**src/rtl/mem_bus_pkg.sv**
```systemverilog
// Shared types for the memory bus arbiter and its round-robin picker.
package mem_bus_pkg;

  typedef enum logic [1:0] {
    READ    = 2'b00,
    WRITE   = 2'b01,
    READ_B  = 2'b10,
    WRITE_B = 2'b11
  } bus_cmd_t;

  typedef enum logic [1:0] {
    IDLE,
    ISSUE,
    WAIT,
    DRAIN
  } arb_state_t;

  // Width of a requester index; never narrower than one bit.
  function automatic int idx_w(input int n);
    return (n > 1) ? $clog2(n) : 1;
  endfunction

  // Only reads bring data back to the requester.
  function automatic logic cmd_is_read(input logic [1:0] cmd);
    return (bus_cmd_t'(cmd) == READ) || (bus_cmd_t'(cmd) == READ_B);
  endfunction

endpackage

```
**src/rtl/mem_bus_arbiter_rr_pick.sv**
```systemverilog
// Combinational round-robin picker: first pending index after last_grant,
// wrapping around. Kept standalone so other schedulers can reuse it.
module rr_pick import mem_bus_pkg::*; #(
  parameter int NREQ = 2,
  localparam int GW = idx_w(NREQ)
) (
  input  logic [NREQ-1:0] pending,
  input  logic [GW-1:0]   last_grant,
  output logic [GW-1:0]   grant,
  output logic            any_pending
);

  logic [GW-1:0] cand;

  // Scan from last_grant+1 around to last_grant itself; first hit wins.
  always_comb begin
    grant       = '0;
    any_pending = 1'b0;
    cand        = '0;
    for (int k = 1; k <= NREQ; k++) begin
      cand = GW'((int'(last_grant) + k) % NREQ);
      if (!any_pending && pending[cand]) begin
        any_pending = 1'b1;
        grant       = cand;
      end
    end
  end

endmodule

```
**src/rtl/mem_bus_arbiter.sv**
```systemverilog
// Shares one toggle-handshake memory port between NREQ requesters with
// round-robin arbitration, one transaction in flight, and a per-request
// timeout that completes a hung request with an error flag.
module mem_bus_arbiter import mem_bus_pkg::*; #(
  parameter int NREQ    = 2,
  parameter int ADDR_W  = 16,
  parameter int DATA_W  = 16,
  parameter int TIMEOUT = 1024,
  localparam int GW = idx_w(NREQ)
) (
  input  logic                   sysclk,
  input  logic                   reset,
  input  logic [NREQ-1:0]        req_run,
  input  logic [NREQ*2-1:0]      req_cmd,
  input  logic [NREQ*ADDR_W-1:0] req_addr,
  input  logic [NREQ*DATA_W-1:0] req_wr_data,
  output logic [NREQ*DATA_W-1:0] req_rd_data,
  output logic [NREQ-1:0]        req_done,
  output logic [NREQ-1:0]        req_err,
  output logic [ADDR_W-1:0]      mem_addr,
  output logic [1:0]             mem_cmd,
  output logic                   mem_run,
  output logic [DATA_W-1:0]      mem_wr_data,
  input  logic [DATA_W-1:0]      mem_rd_data,
  input  logic                   mem_done,
  output logic [GW-1:0]          grant_id,
  output logic                   busy
);

  localparam int TW = $clog2(TIMEOUT) + 1;

  arb_state_t        state, state_nxt;
  logic [NREQ-1:0]   pending;
  logic [GW-1:0]     pick_grant;
  logic              pick_any;
  logic [GW-1:0]     sel;
  logic [GW-1:0]     last_grant;
  logic [TW-1:0]     timer;
  logic              mem_idle;
  logic              do_issue;
  logic              ok_done;
  logic              to_done;
  logic              sel_pending;
  logic [1:0]        sel_cmd;
  logic [ADDR_W-1:0] sel_addr;
  logic [DATA_W-1:0] sel_wdata;

  assign pending  = req_run ^ req_done;
  assign mem_idle = (mem_done == mem_run);

  rr_pick #(.NREQ(NREQ)) u_pick (
    .pending     (pending),
    .last_grant  (last_grant),
    .grant       (pick_grant),
    .any_pending (pick_any)
  );

  // Route the selected requester's command fields to the issue latch.
  always_comb begin
    sel_cmd     = '0;
    sel_addr    = '0;
    sel_wdata   = '0;
    sel_pending = 1'b0;
    for (int i = 0; i < NREQ; i++) begin
      if (sel == GW'(i)) begin
        sel_cmd     = req_cmd[2*i +: 2];
        sel_addr    = req_addr[i*ADDR_W +: ADDR_W];
        sel_wdata   = req_wr_data[i*DATA_W +: DATA_W];
        sel_pending = pending[i];
      end
    end
  end

  // State register.
  always_ff @(posedge sysclk) begin
    if (reset) state <= IDLE;
    else       state <= state_nxt;
  end

  // Next-state logic; a request withdrawn before ISSUE falls back to IDLE.
  always_comb begin
    state_nxt = state;
    case (state)
      IDLE:    if (pick_any) state_nxt = ISSUE;
      ISSUE:   state_nxt = do_issue ? WAIT : IDLE;
      WAIT:    if (ok_done) state_nxt = IDLE;
               else if (to_done) state_nxt = DRAIN;
      DRAIN:   if (mem_idle) state_nxt = IDLE;
      default: state_nxt = IDLE;
    endcase
  end

  // Per-state event strobes; a memory answer beats the timeout on the same cycle.
  always_comb begin
    do_issue = (state == ISSUE) && sel_pending;
    ok_done  = (state == WAIT) && mem_idle;
    to_done  = (state == WAIT) && !mem_idle && (timer == TW'(TIMEOUT - 1));
    busy     = (state != IDLE);
  end

  // Grant capture, issue latch, watchdog timer and requester completion.
  always_ff @(posedge sysclk) begin
    if (reset) begin
      sel         <= '0;
      last_grant  <= GW'(NREQ - 1);
      timer       <= '0;
      mem_cmd     <= '0;
      mem_addr    <= '0;
      mem_wr_data <= '0;
      mem_run     <= 1'b0;
      grant_id    <= '0;
      req_done    <= '0;
      req_err     <= '0;
      req_rd_data <= '0;
    end else begin
      if (state == IDLE && pick_any) sel <= pick_grant;

      if (do_issue) begin
        mem_cmd     <= sel_cmd;
        mem_addr    <= sel_addr;
        mem_wr_data <= sel_wdata;
        mem_run     <= ~mem_run;
        grant_id    <= sel;
        timer       <= '0;
      end else if (state == WAIT && !mem_idle && timer != '1) begin
        timer <= timer + 1'b1;
      end

      if (ok_done || to_done) last_grant <= sel;

      for (int i = 0; i < NREQ; i++) begin
        if ((ok_done || to_done) && sel == GW'(i)) begin
          req_done[i] <= ~req_done[i];
          req_err[i]  <= to_done;
          if (ok_done && cmd_is_read(mem_cmd))
            req_rd_data[i*DATA_W +: DATA_W] <= mem_rd_data;
        end
      end
    end
  end

endmodule
```
**config.mk**
```make
export PLATFORM = asap7
export DESIGN_NAME = mem_bus_arbiter
export DESIGN_NICKNAME = d
export VERILOG_FILES = /design/src/rtl/mem_bus_pkg.sv /design/src/rtl/mem_bus_arbiter_rr_pick.sv /design/src/rtl/mem_bus_arbiter.sv
export SDC_FILE = /design/constraint.sdc
export NUM_CORES = 1
export LEC_CHECK = 0
export BUFFER_PORTS_ARGS = -buffer_cell BUFx2_ASAP7_75t_R
export CAP_MARGIN = 20
export CORE_ASPECT_RATIO = 0.75
export CORE_UTILIZATION = 47
export CORNER = BC
export DETAILED_ROUTE_END_ITERATION = 6
export GPL_TIMING_DRIVEN = 0
export PLACE_DENSITY = 0.79
export SLEW_MARGIN = 20
export SYNTH_ARGS = -nofsm -noshare
export SYNTH_HDL_FRONTEND = slang
export SYNTH_SLANG_ARGS = --single-unit
```
**constraint.sdc**
```tcl
# times in ps, capacitances in fF
create_clock -name sysclk -period 180 [get_ports sysclk]
set_input_delay 36 -clock sysclk [delete_from_list [all_inputs] [get_ports sysclk]]
set_output_delay 36 -clock sysclk [all_outputs]
set_load 2 [all_outputs]
```
Word-level counts from Yosys, hierarchy flattened
Index checks and enable logic that the tools add are counted.

Add/sub/neg operators: 3. Eq/ne operators: 10. Multiplexer cells: 18. Bitwise operators: 5. $lt $le $gt $ge: 2. Reductions and logical operators: 21.

Operators by type and width (count): 16-bit two-way mux (2); 2-bit two-way mux (6); 11-bit by 1-bit adder with 11-bit output (second input constant) (1); 11-bit by 10-bit equality test with 1-bit output (second input constant) (1); 11-bit != test (second input constant) (1); 1-bit logical AND (10); 1-bit two-way mux (9); 2-bit one-hot mux with 4 select lines (1); 2-bit equality test (second input constant) (3); 2-bit logical NOT (2); 1-bit by 2-bit less-than comparator with 1-bit output (second input constant) (2); 2-bit != test (second input constant) (2); 1-bit inverter (4); 2-bit AND reduction (2); 3-bit != test (second input constant) (1); 3-bit AND reduction (1); 1-bit adder (second input constant) (2); 2-bit by 1-bit equality test with 1-bit output (second input constant) (1); 1-bit logical NOT (2); 1-bit logical OR (2); 2-bit nonzero test (1); 2-bit OR reduction (1); 2-bit XOR (1); 1-bit equality test (1).

Output and inout port bits: 73. Register bits: 87. Input port bits: 89.

Longest topological paths before layout
Gate-level depths: netlist (run 1).

Depth after elaboration: 9. Mapped depth: 7. Depth with buffers taken out: 5.

By module
Synthesis (run 1) repeated with hierarchy kept, for this count alone.

Cells, all modules: 475. Area total of the unflattened synthesis: 61.469 um^2.

Modules (own cells, without submodules): mem_bus_arbiter (cells an instance 472, times used 1, area each 61.207 um^2, sequential area each 25.369 um^2); rr_pick (cells an instance 3, times used 1, area each 0.262 um^2, sequential area each 0.000 um^2).

Worst setup path after synthesis (run 1)
Ideal clock, no wire load.

Path type: reg2reg. Start point: register timer[3]. End point: register timer[0]. Cell stages (with the launch flop): 6. Path buffers: 0. Clock period less this slack: 189.2 ps. Path slack: -9.2 ps. Setup time: 14.9 ps. Data required time: 165.1 ps. Arrival: 174.3 ps. Path through: DFFHQNx1 OR5x1 OR4x2 AND3x2 OR3x1 AOI21x1.

Word-level cells in the longest chain between the ends: 2.

RTL lines: start: declaration (line mem_bus_arbiter.sv:38) `logic [TW-1:0] timer;`; start signal: assignment (line mem_bus_arbiter.sv:126) `timer <= timer + 1'b1;`; 11-bit != test (line mem_bus_arbiter.sv:125) `end else if (state == WAIT && !mem_idle && timer != '1) begin`; 1-bit logical AND (line mem_bus_arbiter.sv:125).

No other way between the ends. A chain may end at the register's enable or synchronous reset.

Worst setup path in the final report (run 1)
Start point: register req_done[1]. End point: register timer[5].

Word-level cells in the longest chain between the ends: 4.

RTL lines: start: declaration (line mem_bus_arbiter.sv:18) `output logic [NREQ-1:0] req_done,`; start signal: indexed assignment (line mem_bus_arbiter.sv:133) `req_done[i] <= ~req_done[i];`; 2-bit XOR (line mem_bus_arbiter.sv:48) `assign pending = req_run ^ req_done;`; 1-bit two-way mux (line mem_bus_arbiter.sv:65) `if (sel == GW'(i)) begin`; 1-bit logical AND (line mem_bus_arbiter.sv:95) `do_issue = (state == ISSUE) && sel_pending;`; 2-bit OR reduction (no source line).

No other way between the ends.

==> summary.txt, run 1 <==
Status
  • Outcome: finished, violations left
  • Failing checks: negative setup slack

STA
  • Fmax: 5433 MHz
  • Min Tclk post-route: 184.1 ps
  • Clock Skews: 3.318 ps
  • Relative slew margins: 84.91%
  • Hold Vio Cnt, Final: 0
  • Period utilization: 102.3%
  • Worst Max-Slew Pin Slew: 48.28 ps
  • Fin. max-slew vios: 0
  • # setup viols final: 38
  • Slack of the critical path: -4.071 ps
  • RSZ-0062 raised after global routing: true

Critical path
  • Top delay family on crit path: compound AO/OA/AOI/OAI gates
  • CP Buf/Inv Count: 2
  • Worst EP arrival: about 220 ps
  • Critical-path top delay cell: DFFHQNx1
  • Worst Reg-to-Reg Cells: 7
  • Setup crit start kind: flip-flop
  • WS Path Type: flip-flop to flip-flop
  • Crit path cell chain: XNOR2x1 -> OA211x2 -> BUFx6f -> AOI21x1 -> BUFx6f -> OAI21x1 -> AOI21x1
  • Worst Path Required: 220 ps
  • Critical Path End Type: flip-flop
  • R2R Setup Slk: -4 ps
  • Crit Path Max Fanout: 10
  • Reg-to-Reg End: timer[5]
  • Slowest cell delay on critical path: 47 ps
  • Stages on the worst setup path: 7
  • RR Startpoint: req_done[1]

Pwr
  • PD cells: between 20000 and 30000 mW/mm²
  • Clock power frac: 28.3%
  • Peak supply drop: 7.526 mV
  • Pwr Total: 2.120 mW
  • Pleak: 58.91 nW
  • Pint: approximately 1.5 mW
  • Share of power burned in registers: 40.5%
  • Net switching share of the total power: 28.29%
  • Sw power: 599.5 µW
  • Combinational share of power: 31.2%

Clocking
  • CTS tree: built
  • Deepest clock path buffer count: 2
  • Clk root buf: BUFx4
  • H-tree depth: 3
  • Worst-path clk slew: 21 ps
  • Clock latency at the later pin of the worst-skew pair: 50 ps
  • Total CTS buffers: 9
  • CTS Sinks: 87

Flow run
  • Max Cap Violations: 0

Floorplanning
  • Die area: around 180 µm²
  • Initial Util: 48.00%
  • Core Region: 128.1 µm²
  • Num ports: 162
  • Die W: between 15 and 20 µm
  • Die height: approximately 12 µm
  • Std-Cell Rows: 36

Synthesis
  • Flops & latches, synth: 87
  • Distinct cells, synth: 34
  • YS warnings: 1
  • Cells after synthesis: 499
  • Seq/Total Area, Yosys: 41.27%
  • Syn_area_per_cell: about 0.12 µm²
  • Post-Syn Area: between 60 and 70 µm²
  • Syn nets: ~590

Cells and area
  • Share of cells above drive strength 1: 54.87%
  • Most frequent cells in the layout: 182 x BUFx2, 88 x AO21x1, 85 x DFFHQNx1, 84 x INVx1, 68 x OA211x2
  • Core Util, Final: around 64%
  • Most common cell after layout, fill and taps aside: BUFx2
  • Synthesis-to-finish area growth: 34.18%
  • Non-Filler Instances: 781
  • N_diodes: 0
  • Nets@finish: 793

Detailed routing
  • Final ANT Viol Nets: 0
  • DR pass1 iterations: 4
  • Vias per cell: between 6 and 7
  • DR iter-0 viols: 215
  • Wire per inst: 1.915 µm
  • DR WL M4: 163 µm
  • DRC: 0
  • Final WL: 1496 µm
  • Routed via count: approximately 5200
  • Routed M3 length: about 680 µm
  • M2 WL: about 540 µm

Placement
  • IO Port Bufs: 160
  • GPL Wtd Cong: about 0.56
  • Detailed placer's ending HPWL: 1124 µm
  • Post-Place Cells: 731

Min path
  • Hold Path Depth: 3
  • Min-Delay Endpoint: req_err[1]
  • Hold WC Path Type: primary input to flip-flop
  • Hold_sp: reset

Global route
  • Gr usage total: 10.08%
  • Vias in the first global route: between 5000 and 6000
  • Grt total ovfl: 0
  • First-pass GRT wire length: 2328 µm
  • Pin count of the biggest net entering global routing: 16
==> metrics by stage <==
step / worst slack [ps] / area (µm²) / setup TNS [ps] / hold WS, ps
3_3_place_gp: -21.31 / 75.57 / -1081 / 42.30
2_1_floorplan: -9.211 / 61.80 / -155.9 / 40.27
4_1_cts: -1.500 / 81.11 / -6.965 / 4.962
5_1_grt: -7.611 / 82.48 / -255.5 / 3.169
6_report: -4.071 / 82.48 / -71.80 / 5.562
3_5_place_dp: -22.28 / 75.57 / -1151 / 43.00
==> sequential cells by signal, summed over array words and instances (netlist names) <==
name,cells
grant_id,1
last_grant,1
mem_addr,16
mem_cmd,2
mem_run,1
mem_wr_data,16
req_done,2
req_err,2
req_rd_data,32
sel,1
state,2
timer,11
==> power by group through the flow <==
stage	registers [mW]	clock network, mW	logic [mW]
2_1_floorplan	0.888	0	0.449
3_3_place_gp	0.890	0	0.599
3_5_place_dp	0.891	0	0.605
4_1_cts	0.858	0.603	0.640
5_1_grt	0.861	0.627	0.691
6_report	0.858	0.601	0.660
==> worst min-delay path, stage by stage <==
cell and delay (ps):
BUFx2 11, BUFx6f 14, AOI21x1 6
==> worst max-delay path by stage <==
stage / end / from / slack [ps]
2_1_floorplan: timer[0] / timer[3] / -9
3_3_place_gp: mem_wr_data[9] / req_done[0] / -21
3_5_place_dp: mem_wr_data[9] / req_done[0] / -22
4_1_cts: req_rd_data[23] / mem_run / -2
5_1_grt: req_rd_data[27] / mem_run / -8
6_report: timer[5] / req_done[1] / -4
==> repair_timing <==
item	CTS	global route
setup buffers	20	10
endpoints found under the hold margin	3	0
pin swaps	17	9
gates resized for setup	22	12
hold buffers	1	0
endpoints found under the setup margin	71	72
cloned	2	1
==> logic make-up (layout without fill, tap and decap cells) <==
kind of cell,count (synthesis),in the layout,share of synthesized area (%)
AO/OA/AOI/OAI,175,175,28.96
XOR/XNOR,9,9,2.467
buffers and inverters,124,334,10.91
flip-flops,87,87,41.27
AND/OR/NAND/NOR,104,104,16.39
==> metal layers <==
layer  track usage, %  share of wire, %  vias to the layer above
M1                  -                 -                     2067
M2              21.84                36                     2667
M3              19.62                45                      329
M4              3.982                11                      133
M5              4.017               7.6                        0
M6                  0                 0                        0
M7                  0                 0                        -
==> layout make-up <==
| type | count | area (µm²) |
|---|---|---|
| Clock inverter | 3 | 0.5249 |
| Inverter | 86 | 3.791 |
| Multi-Input combinational cell | 288 | 29.87 |
| Clock buffer | 13 | 2.100 |
| Buffer | 38 | 3.864 |
| Timing Repair Buffer | 194 | 14.83 |
| Sequential cell | 87 | 25.40 |
| Tap cell | 72 | 2.100 |
| Fill cell | 671 | 45.59 |
==> cells in the mapped netlist (all sizes together) <==
master / count / area (µm²)
AO32: 2 / 0.2333
AND3: 9 / 0.8165
OA211: 68 / 7.932
DFFHQN: 87 / 25.37
XOR2: 1 / 0.1604
NAND2: 25 / 2.245
NOR2: 6 / 0.5832
INV: 86 / 3.776
XNOR2: 8 / 1.356
OR5: 2 / 0.2333
BUF: 38 / 2.931
NAND3: 1 / 0.1604
OR2: 2 / 0.1750
AO21: 88 / 7.698
OAI21: 5 / 0.5832
AND2: 43 / 3.820
AOI21: 6 / 0.6998
NOR3: 4 / 0.6415
AOI22: 1 / 0.1458
OR4: 5 / 0.5395
AND4: 2 / 0.2187
OR3: 4 / 0.3499
AND5: 1 / 0.2916
OA21: 5 / 0.5103
Power figures use the tool's default switching activity.
==> inputs of run 2 (changes only) <==
--- a/config.mk
+++ b/config.mk
@@ -8,11 +8,12 @@
 export BUFFER_PORTS_ARGS = -buffer_cell BUFx2_ASAP7_75t_R
 export CAP_MARGIN = 20
 export CORE_ASPECT_RATIO = 0.75
-export CORE_UTILIZATION = 47
+export CORE_UTILIZATION = 50
 export CORNER = BC
 export DETAILED_ROUTE_END_ITERATION = 6
+export GPL_ROUTABILITY_DRIVEN = 0
 export GPL_TIMING_DRIVEN = 0
-export PLACE_DENSITY = 0.79
+export PLACE_DENSITY = 0.8
 export SLEW_MARGIN = 20
 export SYNTH_ARGS = -nofsm -noshare
 export SYNTH_HDL_FRONTEND = slang
==> constraint.sdc (replaced) <==
# times in ps, capacitances in fF
create_clock -name sysclk -period 210 [get_ports sysclk]
set_input_delay 42 -clock sysclk [delete_from_list [all_inputs] [get_ports sysclk]]
set_output_delay 42 -clock sysclk [all_outputs]
set_load 2 [all_outputs]
==> summary.txt, run 2 (synthesis results as in run 1) <==
Critical path
  • R2R Setup Slk: 8 ps (+12 ps)
  • Worst Reg-to-Reg Cells: 5 (-2)
  • Critical Path End Type: flip-flop
  • RR Startpoint: req_done[0]
  • Setup crit start kind: flip-flop
  • Crit Path Max Fanout: 10 (unchanged)
  • Worst EP arrival: 243 ps (+19 ps)
  • Crit path cell chain: XOR2x2 -> NAND2x1 -> NAND2x2 -> BUFx2 -> OA211x2
  • Reg-to-Reg End: mem_addr[12]
  • Slowest cell delay on critical path: 55 ps (+8 ps)
  • Critical-path top delay cell: DFFHQNx1
  • WS Path Type: flip-flop to flip-flop
  • Worst Path Required: 250 ps (+31 ps)

Flow run
  • Max Cap Violations: 0 (unchanged)

Global route
  • Gr usage total: 10.10% (+0.022 points)
  • Vias in the first global route: 4940 (-3.1%)
  • Grt total ovfl: 0 (unchanged)
  • First-pass GRT wire length: 2252 µm (-3.3%)
  • Pin count of the biggest net entering global routing: 16 (unchanged)

Floorplanning
  • Std-Cell Rows: 35 (-2.8%)
  • Num ports: 162 (unchanged)
  • Die W: 14.80 µm (-2.6%)
  • Core Region: 120.4 µm² (-6.0%)
  • Die area: 171.7 µm² (-5.1%)
  • Die height: 11.60 µm (-2.5%)
  • Initial Util: 51.04% (+3.0 points)

STA
  • Fmax: 4943 MHz (-9.0%)
  • Clock Skews: 3.236 ps (-0.08118 ps)
  • Hold Vio Cnt, Final: 0 (unchanged)
  • Fin. max-slew vios: 0 (unchanged)
  • Worst Max-Slew Pin Slew: 68.43 ps (+20.15 ps)
  • Relative slew margins: 78.62% (-6.3 points)
  • Min Tclk post-route: 202.3 ps (+18.24 ps)
  • RSZ-0062 raised after global routing: false
  • Period utilization: 96.34% (-5.9 points)
  • # setup viols final: 0 (-100%)

Cells and area
  • Non-Filler Instances: 746 (-4.5%)
  • Max reg flops: 32 (unchanged)
  • Layout filler cell count: 651 (-3.0%)
  • Most common cell after layout, fill and taps aside: BUFx2
  • Synthesis-to-finish area growth: 25.38%
  • N_diodes: 0 (unchanged)
  • Register with the most flip-flops: req_rd_data
  • Biggest registers after layout: req_rd_data (32), mem_addr (16), mem_wr_data (16)
  • Share of cells above drive strength 1: 51.33% (-3.5 points)
  • Most frequent cells in the layout: 192 x BUFx2, 88 x AO21x1, 87 x DFFHQNx1, 85 x INVx1, 68 x OA211x2
  • Nets@finish: 761 (-4.0%)

Pwr
  • Pleak: 50.82 nW (-14%)
  • Pwr Total: 1.612 mW (-24%)
  • PD cells: 20920 mW/mm² (-19%)
  • Peak supply drop: 5.670 mV (-25%)

Min path
  • Min-Delay Endpoint: req_err[1]
  • Hold Path Depth: 3 (unchanged)
  • Hold WC Path Type: primary input to flip-flop
  • Hold_sp: reset

Clocking
  • CTS tree: built
  • Worst-path clk slew: 20 ps (about the same)
  • CTS Sinks: 87 (unchanged)
  • Clock latency at the later pin of the worst-skew pair: 49 ps (about the same)
  • Deepest clock path buffer count: 2 (unchanged)
  • Clk root buf: BUFx4
  • H-tree depth: 3 (unchanged)
  • Total CTS buffers: 9 (unchanged)

Detailed routing
  • Routed via count: 5048 (-2.8%)
  • Final ANT Viol Nets: 0 (unchanged)
  • Routed M3 length: 628 µm (-7.2%)
  • DR iter-0 viols: 139 (-35%)
  • Wire per inst: 1.905 µm (-0.56%)
  • DRC: 0 (unchanged)
  • Final WL: 1421 µm (-5.0%)
  • M2 WL: 519 µm (-4.1%)
  • DR WL M4: 206 µm (+26%)
  • DR pass1 iterations: 6 (+2)
  • Vias per cell: 6.767 (+1.7%)

Placement
  • Detailed placer's ending HPWL: 1123 µm (about the same)
  • IO Port Bufs: 160 (unchanged)
  • Post-Place Cells: 729 (-0.27%)

Status
  • Outcome: completed
[run 2: cell count changes in the layout (fill, tap and decap cells not counted), moves of 2 or more]
cell / delta
DFFHQNx1: +2
NAND2x2: -4
BUFx12f: -2
NAND2x1: +4
BUFx3: -29
DFFHQNx2: -2
BUFx6f: -10
BUFx2: +10
INVx3: +2
BUFx24: -2
[run 2: through the flow]
step                      worst slack (ps)  area, µm²  utilization, %  TNS [ps]  hold slack [ps]
after floorplan                      20.79      61.47               -         0            40.27
after global placement              -1.758      75.17           62.42    -11.72            41.91
after detailed placement            -1.923      75.17           62.42    -53.62            43.11
after CTS                           0.4802      76.92           63.87         0            10.81
after global routing                 2.402      77.07           64.00         0            10.02
final                                7.692      77.07           64.00         0            11.73
[run 2: report_power, final]
group	internal, mW	switching [mW]
Clock	0.124	0.234
Combinational	0.273	0.244
Sequential	0.715	0.0222
[run 2: layout make-up]
| cell class | instances | area, µm² | area share [%] |
|---|---|---|---|
| inverter | 86 | 3.776 | 4.900 |
| tap | 70 | 2.041 | 2.649 |
| buffer | 38 | 2.931 | 3.802 |
| clock inverter | 6 | 0.7582 | 0.9837 |
| multi-input combinational | 288 | 29.45 | 38.21 |
| timing repair buffer | 162 | 11.82 | 15.34 |
| clock buffer | 9 | 0.9185 | 1.192 |
| sequential | 87 | 25.37 | 32.92 |
[run 2: worst max path at each step]
stage	startpoint	end	slack, ps
3_3_place_gp	mem_done	req_rd_data[12]	-2
3_5_place_dp	mem_done	req_rd_data[8]	-2
6_report	req_done[0]	mem_addr[12]	8
2_1_floorplan	timer[3]	timer[0]	21
4_1_cts	req_done[0]	mem_addr[3]	0.5
5_1_grt	req_done[0]	mem_addr[10]	2
[run 2: repair_timing]
action,CTS,global route
setup endpoints to repair,0,40
hold buffers,1,0
hold endpoints to repair,1,0
resized for setup,0,1
setup buffers,0,1
[run 2: critical path, delay by kind of cell, from the launching register on]
family,cells,cell delay [ps]
buffers and inverters,1,27
AO/OA/AOI/OAI,1,24
XOR/XNOR,1,34
flip-flops,1,55
AND/OR/NAND/NOR,2,51
[run 2: metal layers]
layer	track usage (%)	vias to the layer above	part of all wire, %
M1	-	2004	-
M2	22.71	2575	37
M3	18.73	375	44
M4	5.320	94	14
M5	2.978	0	4.7
M6	0	0	0
M7	0	-	0
==> inputs of run 3 (changes only) <==
--- a/config.mk
+++ b/config.mk
@@ -7,13 +7,15 @@
 export LEC_CHECK = 0
 export BUFFER_PORTS_ARGS = -buffer_cell BUFx2_ASAP7_75t_R
 export CAP_MARGIN = 20
+export CELL_PAD_IN_SITES_DETAIL_PLACEMENT = 2
+export CELL_PAD_IN_SITES_GLOBAL_PLACEMENT = 2
 export CORE_ASPECT_RATIO = 0.75
-export CORE_UTILIZATION = 50
+export CORE_UTILIZATION = 31
 export CORNER = BC
 export DETAILED_ROUTE_END_ITERATION = 6
 export GPL_ROUTABILITY_DRIVEN = 0
 export GPL_TIMING_DRIVEN = 0
-export PLACE_DENSITY = 0.8
+export PLACE_DENSITY = 0.82
 export SLEW_MARGIN = 20
 export SYNTH_ARGS = -nofsm -noshare
 export SYNTH_HDL_FRONTEND = slang
==> summary.txt, run 3 (synthesis results as in run 1) <==
STA
  • Min Tclk post-route: 202.5 ps (+0.1577 ps)
  • RSZ-0062 raised after global routing: false
  • Fin. max-slew vios: 0 (unchanged)
  • Slack of the critical path: 7.535 ps (-0.1577 ps)
  • Hold Vio Cnt, Final: 0 (unchanged)
  • # setup viols final: 0 (unchanged)
  • Fmax: 4939 MHz (about the same)
  • Relative slew margins: 77.60% (-1.0 points)
  • Setup TNS: 0 ps (unchanged)
  • Clock Skews: 3.519 ps (+0.2827 ps)
  • Worst Max-Slew Pin Slew: 71.69 ps (+3.264 ps)
  • Period utilization: 96.41% (about the same)

Clocking
  • Total CTS buffers: 9 (unchanged)
  • Deepest clock path buffer count: 2 (unchanged)
  • CTS tree: built
  • Worst-path clk slew: 23 ps (+3 ps)
  • Clock latency at the later pin of the worst-skew pair: 50 ps (about the same)
  • H-tree depth: 3 (unchanged)
  • Clk root buf: BUFx4
  • CTS Sinks: 87 (unchanged)

Flow run
  • Max Cap Violations: 0 (unchanged)

Pwr
  • PD cells: 21660 mW/mm² (+3.6%)
  • Pwr Total: 1.700 mW (+5.5%)
  • Pleak: 51.36 nW (+1.1%)
  • Peak supply drop: 6.745 mV (+19%)

Critical path
  • Slowest cell delay on critical path: 45 ps (-10 ps)
  • WS Path Type: flip-flop to flip-flop
  • Crit path cell chain: XNOR2x1 -> NOR3x1 -> AND2x4 -> NAND2x2 -> BUFx2 -> OA211x2
  • Critical-path top delay cell: DFFHQNx1
  • Worst EP arrival: 245 ps (+3 ps)
  • Crit Path Max Fanout: 10 (unchanged)
  • Critical Path End Type: flip-flop
  • Setup crit start kind: flip-flop
  • Worst Path Required: 253 ps (+2 ps)
  • R2R Setup Slk: 8 ps (about the same)

Cells and area
  • Share of cells above drive strength 1: 51.55% (+0.22 points)
  • Most frequent cells in the layout: 192 x BUFx2, 88 x AO21x1, 86 x DFFHQNx1, 85 x INVx1, 68 x OA211x2
  • Final instance area: 78.48 µm² (+1.8%)
  • Biggest registers after layout: req_rd_data (32), mem_addr (16), mem_wr_data (16)
  • Area of the multi-input gates: 29.45 µm² (unchanged)
  • Most common cell after layout, fill and taps aside: BUFx2
  • Max reg flops: 32 (unchanged)
  • Layout filler cell count: 1251 (+92%)
  • N_diodes: 0 (unchanged)
  • Synthesis-to-finish area growth: 27.68%
  • Nets@finish: 761 (unchanged)
  • Register Area: 25.38 µm² (about the same)
  • Register with the most flip-flops: req_rd_data

Detailed routing
  • Wire per inst: 2.246 µm (+18%)
  • Final ANT Viol Nets: 0 (unchanged)
  • DR iter-0 viols: 73 (-47%)
  • Vias per cell: 6.541 (-3.3%)
  • Routed via count: 5004 (-0.87%)
  • Final WL: 1718 µm (+21%)
  • DR pass1 iterations: 4 (-2)
  • DRC: 0 (unchanged)

Min path
  • Hold WC Path Type: primary input to flip-flop

Floorplanning
  • Num ports: 162 (unchanged)
  • Die W: 18.26 µm (+23%)
  • Die area: 259.2 µm² (+51%)
  • Initial Util: 31.94% (-19 points)
  • Die height: 14.19 µm (+22%)
  • Core Region: 192.5 µm² (+60%)
  • Std-Cell Rows: 44 (+26%)

Placement
  • Detailed placer's ending HPWL: 1382 µm (+23%)
  • Pre-CTS WS: -8.029 ps (-6.106 ps)
  • Placed standard-cell area: 75.70 µm² (+0.70%)
  • IO Port Bufs: 160 (unchanged)

Global route
  • First-pass GRT wire length: 2643 µm (+17%)
  • Grt total ovfl: 0 (unchanged)
  • Gr usage total: 8.021% (-2.1 points)
  • Pin count of the biggest net entering global routing: 17 (+1)
  • Vias in the first global route: 5111 (+3.5%)

Status
  • Outcome: completed
-- run 3: per-stage QoR --
step	std cells	hold WS [ps]	utilization [%]
2_1_floorplan	499	40.27	-
6_report	765	10.58	40.78
5_1_grt	765	6.611	40.78
4_1_cts	764	9.056	40.73
3_3_place_gp	747	41.83	39.33
3_5_place_dp	747	43.17	39.33
-- run 3: final timing paths --
path / start / to / cells past startpoint
max: mem_run / req_rd_data[14] / 6
min: mem_rd_data[10] / req_rd_data[10] / 2
max reg2reg: mem_run / req_rd_data[14] / 6
min reg2reg: timer[0] / timer[0] / 1
-- run 3: per-layer routing --
metal / vias up / global-route usage [%] / wire length [µm]
M4: 105 / 3.908 / 156
M5: 0 / 2.873 / 94
M2: 2665 / 17.62 / 722
M1: 2004 / - / -
M7: - / 0 / 0
M3: 230 / 14.86 / 745
M6: 0 / 0 / 0
-- run 3: critical path, delay by kind of cell, from the launching register on --
family / cells / cell delay, ps
AND/OR/NAND/NOR: 3 / 67
flip-flops: 1 / 45
buffers and inverters: 1 / 26
XOR/XNOR: 1 / 25
AO/OA/AOI/OAI: 1 / 23
-- run 3: what timing repair did --
| item | 4_1_cts | 5_1_grt |
|---|---|---|
| hold endpoints to repair | 2 | 0 |
| hold buffers | 1 | 0 |
| setup buffers | 0 | 1 |
| pin swaps | 0 | 1 |
| setup endpoints to repair | 30 | 38 |
| gates resized for setup | 1 | 1 |
-- run 3: final cells by class --
cell class                 instances  area share, %
clock inverter                     5          1.486
clock buffer                      11          1.765
tap                               88          3.270
sequential                        87          32.34
timing repair buffer             162          15.07
inverter                          86          4.811
buffer                            38          3.734
multi-input combinational        288          37.53
-- run 3: report_power, final --
group | total (mW) | internal [mW] | switching, mW
Clock | 0.438 | 0.189 | 0.249
Combinational | 0.526 | 0.274 | 0.252
Sequential | 0.736 | 0.715 | 0.0216
